[src/rtl/mem_ctrl_if.sv]
// Request/response port bundle between a command source and mem_ctrl.
// The source drives cmd_* and rsp_ready; the controller drives cmd_ready and rsp_*.
interface mem_ctrl_if #(
    parameter int ADDR_W = 5,
    parameter int DATA_W = 8
);
    logic              cmd_valid;
    logic              cmd_ready;
    logic              cmd_write;
    logic [ADDR_W-1:0] cmd_addr;
    logic [DATA_W-1:0] cmd_wdata;
    logic              rsp_valid;
    logic              rsp_ready;
    logic [DATA_W-1:0] rsp_rdata;
    logic [ADDR_W-1:0] rsp_addr;

    modport master (
        output cmd_valid, cmd_write, cmd_addr, cmd_wdata, rsp_ready,
        input  cmd_ready, rsp_valid, rsp_rdata, rsp_addr
    );

    modport slave (
        input  cmd_valid, cmd_write, cmd_addr, cmd_wdata, rsp_ready,
        output cmd_ready, rsp_valid, rsp_rdata, rsp_addr
    );
endinterface

[src/rtl/mem_ctrl.sv]
// Command front-end for a synchronous single-port memory: serialises read/write
// requests into one-cycle strobes and returns read data on a valid/ready port.
module mem_ctrl #(
    parameter int ADDR_W = 5,
    parameter int DATA_W = 8
) (
    input  logic              clk,
    input  logic              rst_n,
    mem_ctrl_if.slave         bus,
    output logic              mem_write,
    output logic              mem_read,
    output logic [ADDR_W-1:0] mem_addr,
    output logic [DATA_W-1:0] mem_data_in,
    input  logic [DATA_W-1:0] mem_data_out,
    output logic              busy
);
    typedef enum logic [2:0] {IDLE, WR, RD, RD_WAIT, RSP} state_t;

    state_t            state_reg,       state_next;
    logic              cmd_ready_reg,   cmd_ready_next;
    logic              rsp_valid_reg,   rsp_valid_next;
    logic [DATA_W-1:0] rsp_rdata_reg,   rsp_rdata_next;
    logic [ADDR_W-1:0] rsp_addr_reg,    rsp_addr_next;
    logic              mem_write_reg,   mem_write_next;
    logic              mem_read_reg,    mem_read_next;
    logic [ADDR_W-1:0] mem_addr_reg,    mem_addr_next;
    logic [DATA_W-1:0] mem_data_in_reg, mem_data_in_next;
    logic              busy_reg,        busy_next;

    always_ff @(posedge clk or negedge rst_n) begin
        if (!rst_n) begin
            state_reg       <= IDLE;
            cmd_ready_reg   <= 1'b0;
            rsp_valid_reg   <= 1'b0;
            rsp_rdata_reg   <= '0;
            rsp_addr_reg    <= '0;
            mem_write_reg   <= 1'b0;
            mem_read_reg    <= 1'b0;
            mem_addr_reg    <= '0;
            mem_data_in_reg <= '0;
            busy_reg        <= 1'b0;
        end else begin
            state_reg       <= state_next;
            cmd_ready_reg   <= cmd_ready_next;
            rsp_valid_reg   <= rsp_valid_next;
            rsp_rdata_reg   <= rsp_rdata_next;
            rsp_addr_reg    <= rsp_addr_next;
            mem_write_reg   <= mem_write_next;
            mem_read_reg    <= mem_read_next;
            mem_addr_reg    <= mem_addr_next;
            mem_data_in_reg <= mem_data_in_next;
            busy_reg        <= busy_next;
        end
    end

    // Strobes default low so each can only be high for the single cycle after acceptance;
    // only one of them is ever raised per accepted command, so they can never overlap.
    always_comb begin
        state_next       = state_reg;
        rsp_valid_next   = rsp_valid_reg;
        rsp_rdata_next   = rsp_rdata_reg;
        rsp_addr_next    = rsp_addr_reg;
        mem_write_next   = 1'b0;
        mem_read_next    = 1'b0;
        mem_addr_next    = mem_addr_reg;
        mem_data_in_next = mem_data_in_reg;

        case (state_reg)
            IDLE: begin
                if (bus.cmd_valid && cmd_ready_reg) begin
                    mem_addr_next = bus.cmd_addr;
                    if (bus.cmd_write) begin
                        state_next       = WR;
                        mem_data_in_next = bus.cmd_wdata;
                        mem_write_next   = 1'b1;
                    end else begin
                        state_next    = RD;
                        rsp_addr_next = bus.cmd_addr;
                        mem_read_next = 1'b1;
                    end
                end
            end
            WR:      state_next = IDLE;
            RD:      state_next = RD_WAIT;
            RD_WAIT: begin
                // Memory output became valid on the edge that ended RD.
                state_next     = RSP;
                rsp_rdata_next = mem_data_out;
                rsp_valid_next = 1'b1;
            end
            RSP: begin
                if (bus.rsp_ready) begin
                    state_next     = IDLE;
                    rsp_valid_next = 1'b0;
                end
            end
            default: state_next = IDLE;
        endcase

        cmd_ready_next = (state_next == IDLE);
        busy_next      = (state_next != IDLE);
    end

    assign bus.cmd_ready = cmd_ready_reg;
    assign bus.rsp_valid = rsp_valid_reg;
    assign bus.rsp_rdata = rsp_rdata_reg;
    assign bus.rsp_addr  = rsp_addr_reg;
    assign mem_write     = mem_write_reg;
    assign mem_read      = mem_read_reg;
    assign mem_addr      = mem_addr_reg;
    assign mem_data_in   = mem_data_in_reg;
    assign busy          = busy_reg;
endmodule

[src/flat_wrapper.sv]
// flat-port wrapper written by rule: the top's interface ports become plain ports
module mem_ctrl_flat 
#(
    parameter int ADDR_W = 5,
    parameter int DATA_W = 8
)
  (clk, rst_n, mem_write, mem_read, mem_addr, mem_data_in, mem_data_out, busy, bus_cmd_valid, bus_cmd_write, bus_cmd_addr, bus_cmd_wdata, bus_rsp_ready, bus_cmd_ready, bus_rsp_valid, bus_rsp_rdata, bus_rsp_addr);
  mem_ctrl_if #(.ADDR_W(ADDR_W), .DATA_W(DATA_W)) bus_i ();
  input  logic clk;
  input  logic rst_n;
  output logic mem_write;
  output logic mem_read;
  output logic [ADDR_W-1:0] mem_addr;
  output logic [DATA_W-1:0] mem_data_in;
  input  logic [DATA_W-1:0] mem_data_out;
  output logic busy;
  input wire logic [$bits(bus_i.cmd_valid)-1:0] bus_cmd_valid;
  input wire logic [$bits(bus_i.cmd_write)-1:0] bus_cmd_write;
  input wire logic [$bits(bus_i.cmd_addr)-1:0] bus_cmd_addr;
  input wire logic [$bits(bus_i.cmd_wdata)-1:0] bus_cmd_wdata;
  input wire logic [$bits(bus_i.rsp_ready)-1:0] bus_rsp_ready;
  output wire logic [$bits(bus_i.cmd_ready)-1:0] bus_cmd_ready;
  output wire logic [$bits(bus_i.rsp_valid)-1:0] bus_rsp_valid;
  output wire logic [$bits(bus_i.rsp_rdata)-1:0] bus_rsp_rdata;
  output wire logic [$bits(bus_i.rsp_addr)-1:0] bus_rsp_addr;
  assign bus_i.cmd_valid = bus_cmd_valid;
  assign bus_i.cmd_write = bus_cmd_write;
  assign bus_i.cmd_addr = bus_cmd_addr;
  assign bus_i.cmd_wdata = bus_cmd_wdata;
  assign bus_i.rsp_ready = bus_rsp_ready;
  assign bus_cmd_ready = bus_i.cmd_ready;
  assign bus_rsp_valid = bus_i.rsp_valid;
  assign bus_rsp_rdata = bus_i.rsp_rdata;
  assign bus_rsp_addr = bus_i.rsp_addr;
  mem_ctrl #(.ADDR_W(ADDR_W), .DATA_W(DATA_W)) u_core (.clk(clk), .rst_n(rst_n), .bus(bus_i), .mem_write(mem_write), .mem_read(mem_read), .mem_addr(mem_addr), .mem_data_in(mem_data_in), .mem_data_out(mem_data_out), .busy(busy));
endmodule
[config.mk]
export PLATFORM = ihp-sg13g2
export DESIGN_NAME = mem_ctrl_flat
export DESIGN_NICKNAME = d
export VERILOG_FILES = /design/src/rtl/mem_ctrl_if.sv /design/src/rtl/mem_ctrl.sv /design/src/flat_wrapper.sv
export SDC_FILE = /design/constraint.sdc
export NUM_CORES = 1
export LEC_CHECK = 0
export ABC_AREA = 0
export BUFFER_PORTS_ARGS = -buffer_cell sg13g2_buf_4
export CELL_PAD_IN_SITES_DETAIL_PLACEMENT = 1
export CELL_PAD_IN_SITES_GLOBAL_PLACEMENT = 2
export CORE_MARGIN = 35
export CORE_UTILIZATION = 34
export CTS_BUF_LIST = sg13g2_buf_8 sg13g2_buf_16
export DETAILED_ROUTE_END_ITERATION = 7
export HOLD_SLACK_MARGIN = 0.1
export PLACE_DENSITY = 0.8
export SETUP_SLACK_MARGIN = 0.2
export SLEW_MARGIN = 20
export SYNTH_ARGS = -nofsm -noshare
export SYNTH_HDL_FRONTEND = slang
export SYNTH_SLANG_ARGS = --single-unit
[constraint.sdc]
create_clock -name clk -period 1.1 [get_ports clk]
set_clock_uncertainty 0.1 [all_clocks]
set_input_delay 0.165 -clock clk [delete_from_list [all_inputs] [get_ports clk]]
set_output_delay 0.165 -clock clk [all_outputs]
set_load 0.02 [all_outputs]
Word-level counts from Yosys, hierarchy flattened --
Cells that the tools add are included.
Storage, ports and cells: register bits after elaboration 34, output and inout bits 31, word-level logic and storage cells 36
Operators by class: equality and inequality tests 4, mux-type cells 12, bitwise logic cells 1, reductions and logical operators 9
Operators by type and width (number):
- $pmux W3 S4 | 1
- $mux W1 | 7
- $eq A3 B2 Y1 const B | 2
- $logic_not A3 Y1 | 2
- $mux W3 | 2
- $reduce_and A3 Y1 | 2
- $reduce_and A2 Y1 | 2
- $eq A3 B3 Y1 const B | 1
- $reduce_bool A3 Y1 | 1
- $mux W2 | 1
- $ne A2 B2 Y1 const B | 1
- $pmux W1 S2 | 1
- $reduce_bool A2 Y1 | 1
- $logic_and A1 B1 Y1 | 1
- $not A1 Y1 | 1

Longest topological paths before layout --
Gate-level depths: netlist (run 1).
depth in word-level cells 4, mapped depth 4

Worst setup path after synthesis (run 1) --
No wires, ideal clock.
path kind reg-to-reg, start register u_core.cmd_ready_reg (netlist: u_core.bus.cmd_ready), end register u_core.mem_data_in_reg[0] (netlist: u_core.mem_data_in[0]), data arrival time 0.762 ns, slack 0.116 ns, stages on the path, launching flop included 5, path buffers 1, period minus slack after synthesis 0.984 ns, cell sequence dfrbpq_1 and2_2 and4_1 buf_8 mux2_1
On the way: word-level cells in the longest chain between the ends 2
RTL lines:
- from (decl) | line mem_ctrl.sv:20 | logic cmd_ready_reg, cmd_ready_next;
- from (signal assigned) | line mem_ctrl.sv:44 | cmd_ready_reg <= cmd_ready_next;
- $logic_and A1 B1 Y1 | line mem_ctrl.sv:70 | if (bus.cmd_valid && cmd_ready_reg) begin
- $reduce_and A3 Y1 (no line)
- to (signal assigned) | line mem_ctrl.sv:51 | mem_data_in_reg <= mem_data_in_next;
- to (decl) | line mem_ctrl.sv:27 | logic [DATA_W-1:0] mem_data_in_reg, mem_data_in_next;
No other way between the ends. A chain may end at the register's enable or synchronous reset.

Worst setup path in the final report (run 1) --
start register u_core.state_reg[2], end register u_core.mem_data_in_reg[3] (netlist: u_core.mem_data_in[3])
On the way: word-level cells in the longest chain between the ends 2
RTL lines:
- from (decl) | line mem_ctrl.sv:19 | state_t state_reg, state_next;
- from (signal assigned) | line mem_ctrl.sv:43 | state_reg <= state_next;
- $logic_not A3 Y1 | line mem_ctrl.sv:68 | case (state_reg)
- $reduce_and A3 Y1 (no line)
No other way between the ends.

==> metrics, run 1 <==
filler instances=386; Critical path origin=u_core.state_reg[2]; gr usage total=0.0358; Die H=154 um; largest net degree at the start of global routing=9; R2R Path Start=u_core.state_reg[2]; status=finished clean; Final Cycle Share=0.878; RSZ-0062 raised after global routing=yes; share of the synthesized area in the top cell type=0.691; number of port buffers=56; Mapped Cells=85; Worst Reg-to-Reg Cells=4; row count=21; Cell Int Power=0.00412 W; Synth-to-Final Area Change=64.4%; Sequential Area=1670 um2; sw frac=0.241; leakage=193 nW; Slew @ Worst Pin=0.213 ns; Nets=215; Seq pwr share=0.496; critical path arrival=0.91 ns; GP Congestion=0.538; TritonCTS buffer count=9; min cycle time layout=0.966 ns; clock sink count=34; Avg WL per Cell=32.6 um; WP data required=1.05 ns; Crit Path Max Fanout=8; clock root buffer=buf_8; Antenna diodes=0; DRC errors left=0; Final Hold Fails=0; worst skew pair latency=0.17 ns; max-fanout violation count=0; Hold Crit Class=input pin to flop; Clock Power Share=0.179; # H-tree levels=3; Clock transition at path regs=0.03 ns; DR pass1 iterations=4; sw power=0.00131 W; Slew headroom=0.915; dpl hpwl=4930 um; Die Wd=154 um; vias per cell=5.07; vias=983; Mapped Area=2410 um2; capture point of the worst path=u_core.mem_data_in[3]; Seq/Total Area, Yosys=0.691; Most used DFF post-synth=dfrbpq_1; total power per unit cell area=1370 nW/um2; Slew Viols, Final=0; Fin Setup TNS=0 ns; clock buffer depth=2; most common cell in the netlist=dfrbpq_1; Max IR drop VDD=0.0178 V; initial antenna violation count=0; die area=23,800 um2; combinational share of power=0.325; share of cells above drive strength 1=0.428; r2r setup slk=0.13 ns; number of max-cap violations=0; Post-synth top cells=dfrbpq_1, mux2_1, inv_1; Core Region=6670 um2; initial core utilization=0.362; Mapped Nets=111; top post-synthesis cells by area=dfrbpq_1, mux2_1, nand3b_1; final core occ=0.595; CTS tree=done; wirelength, routed=6330 um; Yosys cell types=22; Tapcell Cnt=0; Boundary Pins=57; Routed Antenna Nets=0; critical path class=flop to flop; Synth Register Bits=34; Startpoint Class=flop; GRT overflow=0; Initial DRC Count=19; Peak Freq=1.04 GHz; footprint of the multi-input gates=684 um2; count of final setup violators=0; area leader, netlist=dfrbpq_1; FF-to-FF End=u_core.mem_data_in[3]; Synth Warn #=1; Critical Path End Type=flop; Synth Area per Inst=28.4 um2; vias in the first global route=1,185; first-pass GRT wire length=8960 um
==> layout make-up <==
class	instances	area share
Clock buffer	9	0.0535
Clock inverter	7	0.00961
Inverter	3	0.00458
Multi-Input combinational cell	45	0.173
Sequential cell	34	0.422
Timing Repair Buffer	96	0.338
==> routing by layer <==
metal   wire length (um)  GRT usage  part of all wire
Metal2              3370     0.0820              0.53
Metal3              2940     0.0631              0.46
Metal4                21          0            0.0033
Metal5                 0          0                 0
==> metrics by stage <==
step / total power, W / std cells / hold slack, ns / setup slack, ns / area (um2)
finish: 0.00543 / 194 / 0.108 / 0.134 / 3960
global route: 0.00569 / 194 / 0.101 / 0.0883 / 3960
CTS: 0.00549 / 191 / 0.103 / 0.125 / 3930
detailed placement: 0.00440 / 148 / 0.194 / 0.0472 / 3270
global placement: 0.00436 / 148 / 0.194 / 0.0802 / 3270
floorplan: 0.00350 / 85 / 0.162 / 0.176 / 2430
==> placed cells by master (no fill, tap or decap), types with 2 or more instances in the layout <==
cell type       n
a21oi_1         2
dfrbpq_1       30
buf_1          13
buf_8          11
dfrbpq_2        4
buf_2           3
mux2_1         26
dlygate4sd3_1  21
inv_1           9
buf_4          57
nand3b_1        2
or2_1           2
==> critical path, stage by stage, from the launching register on <==
cell and delay [ns]:
dfrbpq_2 0.20, nor2_2 0.07, and4_2 0.22, buf_8 0.10, mux2_1 0.16
==> power groups by stage <==
stage	logic, W	registers, W	clock network, W
after floorplan	0.000537	0.00296	0
after global placement	0.00166	0.00269	0
after detailed placement	0.00169	0.00271	0
after CTS	0.00179	0.00271	0.000992
after global routing	0.00189	0.00274	0.00105
final	0.00176	0.00270	0.000973
==> cells by family (layout without fill, tap and decap cells) <==
kind of cell,after synthesis,after routing,synth area share
AOI/OAI and AO/OA,3,3,0.0113
buffers and inverters,6,115,0.0263
and+or+nand+nor,16,16,0.0760
muxes,26,26,0.196
DFF,34,34,0.691
==> how the worst min path moves through the flow <==
stage	to	cells after the start	start	slack [ns]
after detailed placement	u_core.bus.rsp_valid	2	u_core.bus.rsp_valid	0.19
after global routing	u_core.bus.rsp_rdata[5]	2	mem_data_out[5]	0.10
after global placement	u_core.bus.rsp_valid	2	u_core.bus.rsp_valid	0.19
after CTS	u_core.bus.rsp_rdata[5]	2	mem_data_out[5]	0.10
after floorplan	u_core.bus.rsp_addr[0]	0	rst_n	0.16
final	u_core.bus.rsp_rdata[5]	2	mem_data_out[5]	0.11
==> timing repair <==
action,in CTS,in global routing
pin swaps,4,6
endpoints found under the setup margin,29,29
hold endpoints to repair,28,0
hold buffers,21,0
setup buffers,6,3
gates resized for setup,5,4
(Power assumes the default switching activity.)
==> inputs of run 2 (changes only) <==
- CORE_UTILIZATION: 34 -> 30
- PLACE_DENSITY: 0.8 -> 0.74
- clock period: 1.1 -> 0.8 ns (I/O delays scaled with it)
==> run 2 against run 1 <==
  * The run now ends with negative setup slack unresolved
  * Combinational power up 100%
  * Total power up 62%
  * Global-route usage is 0.23 points higher
  * Setup slack worse by 0.32 ns
  * Via count increased by 5.9%
  * Maximum frequency is 1.8% lower
  * Cell count increased by 5.7%
==> metrics, run 2 (same netlist as run 1, synthesis figures left out) <==
Seq pwr share=0.448 (-0.048); Metal4 WL=41 um (+95%); CTS tree=done; Die Wd=160 um (+3.5%); dpl hpwl=5410 um (+9.8%); Critical Path End Type=flop; TritonCTS buffer count=9 (unchanged); # H-tree levels=3 (unchanged); Slew headroom=0.945 (+0.0295); Avg WL per Cell=34.4 um (+5.5%); most common cell after layout, fill and taps aside=buf_8; Critical path origin=u_core.state_reg[2]; Slew Viols, Final=0 (unchanged); Clock Power Share=0.152 (-0.027); hold path start=bus_cmd_wdata[0]; number of max-cap violations=0 (unchanged); vias per cell=5.08 (+0.22%); Die H=160 um (+3.5%); initial antenna violation count=0 (unchanged); Max IR drop VDD=0.0125 V (-30%); Synth-to-Final Area Change=75.9%; RSZ-0062 raised after global routing=yes; Initial DRC Count=25 (+6); Slew @ Worst Pin=0.138 ns (-0.0740 ns); vias in the first global route=1,207 (+1.9%); Crit Path Max Fanout=8 (unchanged); GP Congestion=0.544 (+1.1%); total power per unit cell area=2080 nW/um2 (+51%); critical path arrival=0.93 ns (+0.02 ns); Peak Freq=1.02 GHz (-1.8%); WP data required=0.75 ns (-0.30 ns); Routed Antenna Nets=0 (unchanged); Fin Hold WS=0.0427 ns (-0.0651 ns); GRT overflow=0 (unchanged); initial core utilization=0.325 (-0.0369); Design Area, Final=4240 um2 (+7.0%); most frequent cells in the layout=buf_8, buf_1, dfrbpq_2; critical path class=flop to flop; first-pass GRT wire length=10,100 um (+13%); vias=1,041 (+5.9%); Cell Int Power=0.00671 W (+63%); leakage=228 nW (+18%); row count=22 (+4.8%); max-fanout violation count=0 (unchanged); post-placement cell area=3410 um2 (+4.2%); sw power=0.00209 W (+60%); Antenna diodes=0 (unchanged); min cycle time layout=0.984 ns (+0.0181 ns); R2R Path Start=u_core.state_reg[2]; combinational share of power=0.400 (+0.075); number of port buffers=56 (unchanged); Clock transition at path regs=0.03 ns (about the same); worst skew pair latency=0.17 ns (about the same); failing checks=negative setup slack; sw frac=0.238 (-0.00305); Metal3 routed WL=3120 um (+6.0%); gr usage total=0.0382 (+0.00234); DR pass1 iterations=4 (unchanged); Tapcell Cnt=0 (unchanged); Post-Place Setup Slack=-0.203 ns (-0.250 ns); wirelength, routed=7060 um (+12%); Startpoint Class=flop; Core Region=7420 um2 (+11%); clock buffer depth=2 (unchanged); status=complete, but fails checks; Boundary Pins=57 (unchanged); Final Hold Fails=0 (unchanged); Hold Crit Class=input pin to flop; clock sink count=34 (unchanged); Nets=227 (+5.6%); final core occ=0.571 (-0.0232); WL Metal2=3900 um (+16%); clock root buffer=buf_8; count of final setup violators=33 (+33); share of cells above drive strength 1=0.590 (+0.162); DRC errors left=0 (unchanged); fin worst setup slack=-0.184 ns (-0.318 ns); Final Cycle Share=1.23 (+0.352); largest net degree at the start of global routing=9 (unchanged); die area=25,500 um2 (+7.2%)
run 2: path summary, 6_finish.rpt:
kind	slack [ns]	depth (start not counted)	endpoint
worst max register to register	-0.18	5	u_core.bus.rsp_rdata[5]
worst min register to register	0.23	1	u_core.mem_addr[2]
worst max-delay path	-0.18	5	u_core.bus.rsp_rdata[5]
worst min-delay path	0.04	2	u_core.mem_data_in[0]
max in group asynchronous	0.34	2	u_core.mem_read
min in group asynchronous	0.06	1	u_core.mem_addr[4]
run 2: power by group through the flow:
stage	Clock [W]	Sequential (W)	Combinational, W
finish	0.00134	0.00395	0.00352
global placement	0	0.00371	0.00247
detailed placement	0	0.00374	0.00252
CTS	0.00136	0.00394	0.00349
global route	0.00143	0.00400	0.00376
floorplan	0	0.00408	0.000754
run 2: final cells by class:
class | count | area [um2]
multi-input cells | 45 | 693
clock buffers | 9 | 212
repair buffers | 108 | 1560
fillers | 444 | 3180
inverters | 3 | 18.1
flip-flops and latches | 34 | 1720
clock inverters | 6 | 32.7
run 2: metal layers:
metal | global-route usage | vias to the layer above | part of all wire
Metal1 | - | 560 | -
Metal2 | 0.0969 | 473 | 0.55
Metal3 | 0.0598 | 8 | 0.44
Metal4 | 0 | 0 | 0.0058
Metal5 | 0 | - | 0
run 2: what timing repair did:
item / CTS / global route
gates resized for setup: 63 / 3
setup buffers: 26 / 6
endpoints found under the hold margin: 29 / 29
pin swaps: 5 / 3
setup endpoints to repair: 65 / 65
run 2: per-stage QoR:
| step | setup TNS (ns) | cells | total power [W] |
|---|---|---|---|
| floorplan | -1.68 | 85 | 0.00483 |
| global placement | -3.26 | 158 | 0.00618 |
| detailed placement | -4.10 | 158 | 0.00626 |
| CTS | -4.34 | 199 | 0.00880 |
| global route | -6.44 | 205 | 0.00919 |
| finish | -4.88 | 205 | 0.00880 |
run 2: critical path: stages (launching register included):
cell	delay, ns
dfrbpq_2	0.19
buf_1	0.08
buf_8	0.08
nand3b_1	0.15
buf_8	0.13
mux2_1	0.14
==> inputs of run 3 (changes only) <==
- SKIP_CTS_REPAIR_TIMING: unset -> 1
==> run 3 against run 2 <==
  * The run still ends with negative setup slack unresolved
  * Total power shrank 1.8%
  * Routed wire length fell by 0.41%
  * Sequential share of layout area grew 0.98 points
  * Die area did not move
  * Critical path depth decreased by 1
  * Utilization shrank 1.5 points
  * Sequential power about the same
  * Count of clock-buffer cells in the layout unchanged
  * Design area is 2.6% lower
  * Critical endpoint is now u_core.mem_data_in[6]
  * Largest cell class unchanged
==> metrics, run 3 (same netlist as run 1, synthesis figures left out) <==
vias=1,014 (-2.6%); WL Metal2=3930 um (+0.74%); fin worst setup slack=-0.203 ns (-0.0186 ns); worst skew pair latency=0.17 ns (about the same); Nets=215 (-5.3%); Startpoint Class=flop; post-placement cell area=3410 um2 (unchanged); Metal3 routed WL=3090 um (-0.87%); Metal2 Use GR=0.0868 (-0.0101); Critical Path End Type=flop; GRT overflow=0 (unchanged); dpl hpwl=5410 um (unchanged); max-fanout violation count=0 (unchanged); vias in the first global route=1,072 (-11%); failing checks=negative setup slack; Synth-to-Final Area Change=71.4%; die area=25,500 um2 (unchanged); sw power=0.00206 W (-1.5%); Overall Power=0.00865 W (-1.8%); Cell Int Power=0.00659 W (-1.9%); most common cell after layout, fill and taps aside=buf_8; Slew Viols, Final=0 (unchanged); Metal4 WL=10 um (-76%); Seq pwr share=0.458 (+0.010); Final Hold Fails=0 (unchanged); Metal3 Resource Use GR=0.0569 (-0.00283); Hold Crit Class=input pin to flop; TritonCTS buffer count=9 (unchanged); DR pass1 iterations=3 (-1); GR peak layer=Metal2; DRC errors left=0 (unchanged); clock buffer depth=2 (unchanged); CTS tree=done; Initial DRC Count=25 (unchanged); Fin Setup TNS=-4.44 ns (+0.445 ns); gr usage total=0.0352 (-0.00302); Final Cycle Share=1.25 (+0.0232); first-pass GRT wire length=9160 um (-9.4%); Crit Path Max Fanout=8 (unchanged); largest net degree at the start of global routing=9 (unchanged); Max IR drop VDD=0.0119 V (-4.8%); leakage=237 nW (+3.7%); Boundary Pins=57 (unchanged); Tapcell Cnt=0 (unchanged); RSZ-0062 raised after global routing=yes; Peak Freq=0.997 GHz (-1.9%); total power per unit cell area=2090 nW/um2 (+0.81%); Die Wd=160 um (unchanged); sw frac=0.238 (+0.000599); critical path arrival=0.95 ns (+0.02 ns); clock sink count=34 (unchanged); GP Congestion=0.544 (unchanged); count of final setup violators=33 (unchanged); initial core utilization=0.325 (unchanged); status=complete, but fails checks; WP data required=0.75 ns (about the same); Slew headroom=0.944 (about the same); most frequent cells in the layout=buf_8, dfrbpq_2, buf_4; Slew @ Worst Pin=0.139 ns (+0.000910 ns); number of max-cap violations=0 (unchanged); filler instances=434 (-2.3%); critical path class=flop to flop; wirelength, routed=7030 um (-0.41%); initial antenna violation count=0 (unchanged); Core Region=7420 um2 (unchanged); Clock transition at path regs=0.03 ns (about the same); Post-Place Setup Slack=-0.203 ns (unchanged); row count=22 (unchanged); final core occ=0.557 (-0.0147); Routed Antenna Nets=0 (unchanged); Design Area, Final=4130 um2 (-2.6%); Die H=160 um (unchanged); clock root buffer=buf_8; Antenna diodes=0 (unchanged); Metal4 Use GR=0 (unchanged); number of port buffers=56 (unchanged); # H-tree levels=3 (unchanged); Clock Power Share=0.155 (+0.003); min cycle time layout=1.00 ns (+0.0186 ns); vias per cell=5.25 (+3.5%); share of cells above drive strength 1=0.617 (+0.0263); combinational share of power=0.388 (-0.012); Avg WL per Cell=36.4 um (+5.8%)
[run 3: per-stage QoR]
| stage | hold slack, ns | cells |
|---|---|---|
| 6_report | 0.0446 | 193 |
| 2_1_floorplan | 0.117 | 85 |
| 4_1_cts | 0.0345 | 173 |
| 5_1_grt | 0.0265 | 193 |
| 3_5_place_dp | 0.213 | 158 |
| 3_3_place_gp | 0.201 | 158 |
[run 3: routing by layer]
metal	up-vias	part of all wire
Metal1	538	-
Metal2	472	0.56
Metal3	4	0.44
Metal4	0	0.0014
Metal5	-	0
[run 3: area by class of cell]
cell class / instances / area [um2] / share of cell area
inverter: 3 / 20.0 / 0.00483
clock inverter: 6 / 32.7 / 0.00790
timing repair buffer: 96 / 1460 / 0.352
sequential: 34 / 1720 / 0.416
multi-input combinational: 45 / 693 / 0.168
clock buffer: 9 / 212 / 0.0514
[run 3: critical path: stages (launching register included)]
cell,delay (ns)
dfrbpq_2,0.18
and2_2,0.11
and4_2,0.23
buf_8,0.11
mux2_1,0.16
[run 3: worst paths after layout]
check | startpoint | endpoint | slack, ns | depth (start not counted)
min in group asynchronous | rst_n | u_core.busy | 0.06 | 1
hold / removal | bus_cmd_wdata[0] | u_core.mem_data_in[0] | 0.04 | 2
hold reg to reg | u_core.bus.rsp_valid | u_core.bus.rsp_valid | 0.23 | 2
setup reg to reg | u_core.bus.cmd_ready | u_core.mem_data_in[6] | -0.20 | 4
setup / recovery | u_core.bus.cmd_ready | u_core.mem_data_in[6] | -0.20 | 4
max in group asynchronous | rst_n | u_core.mem_read | 0.34 | 2
[run 3: power groups by stage]
stage | Clock [W] | Combinational, W | Sequential [W]
floorplan | 0 | 0.000754 | 0.00408
global placement | 0 | 0.00247 | 0.00371
detailed placement | 0 | 0.00252 | 0.00374
CTS | 0.00136 | 0.00252 | 0.00374
global route | 0.00143 | 0.00357 | 0.00401
finish | 0.00134 | 0.00335 | 0.00396
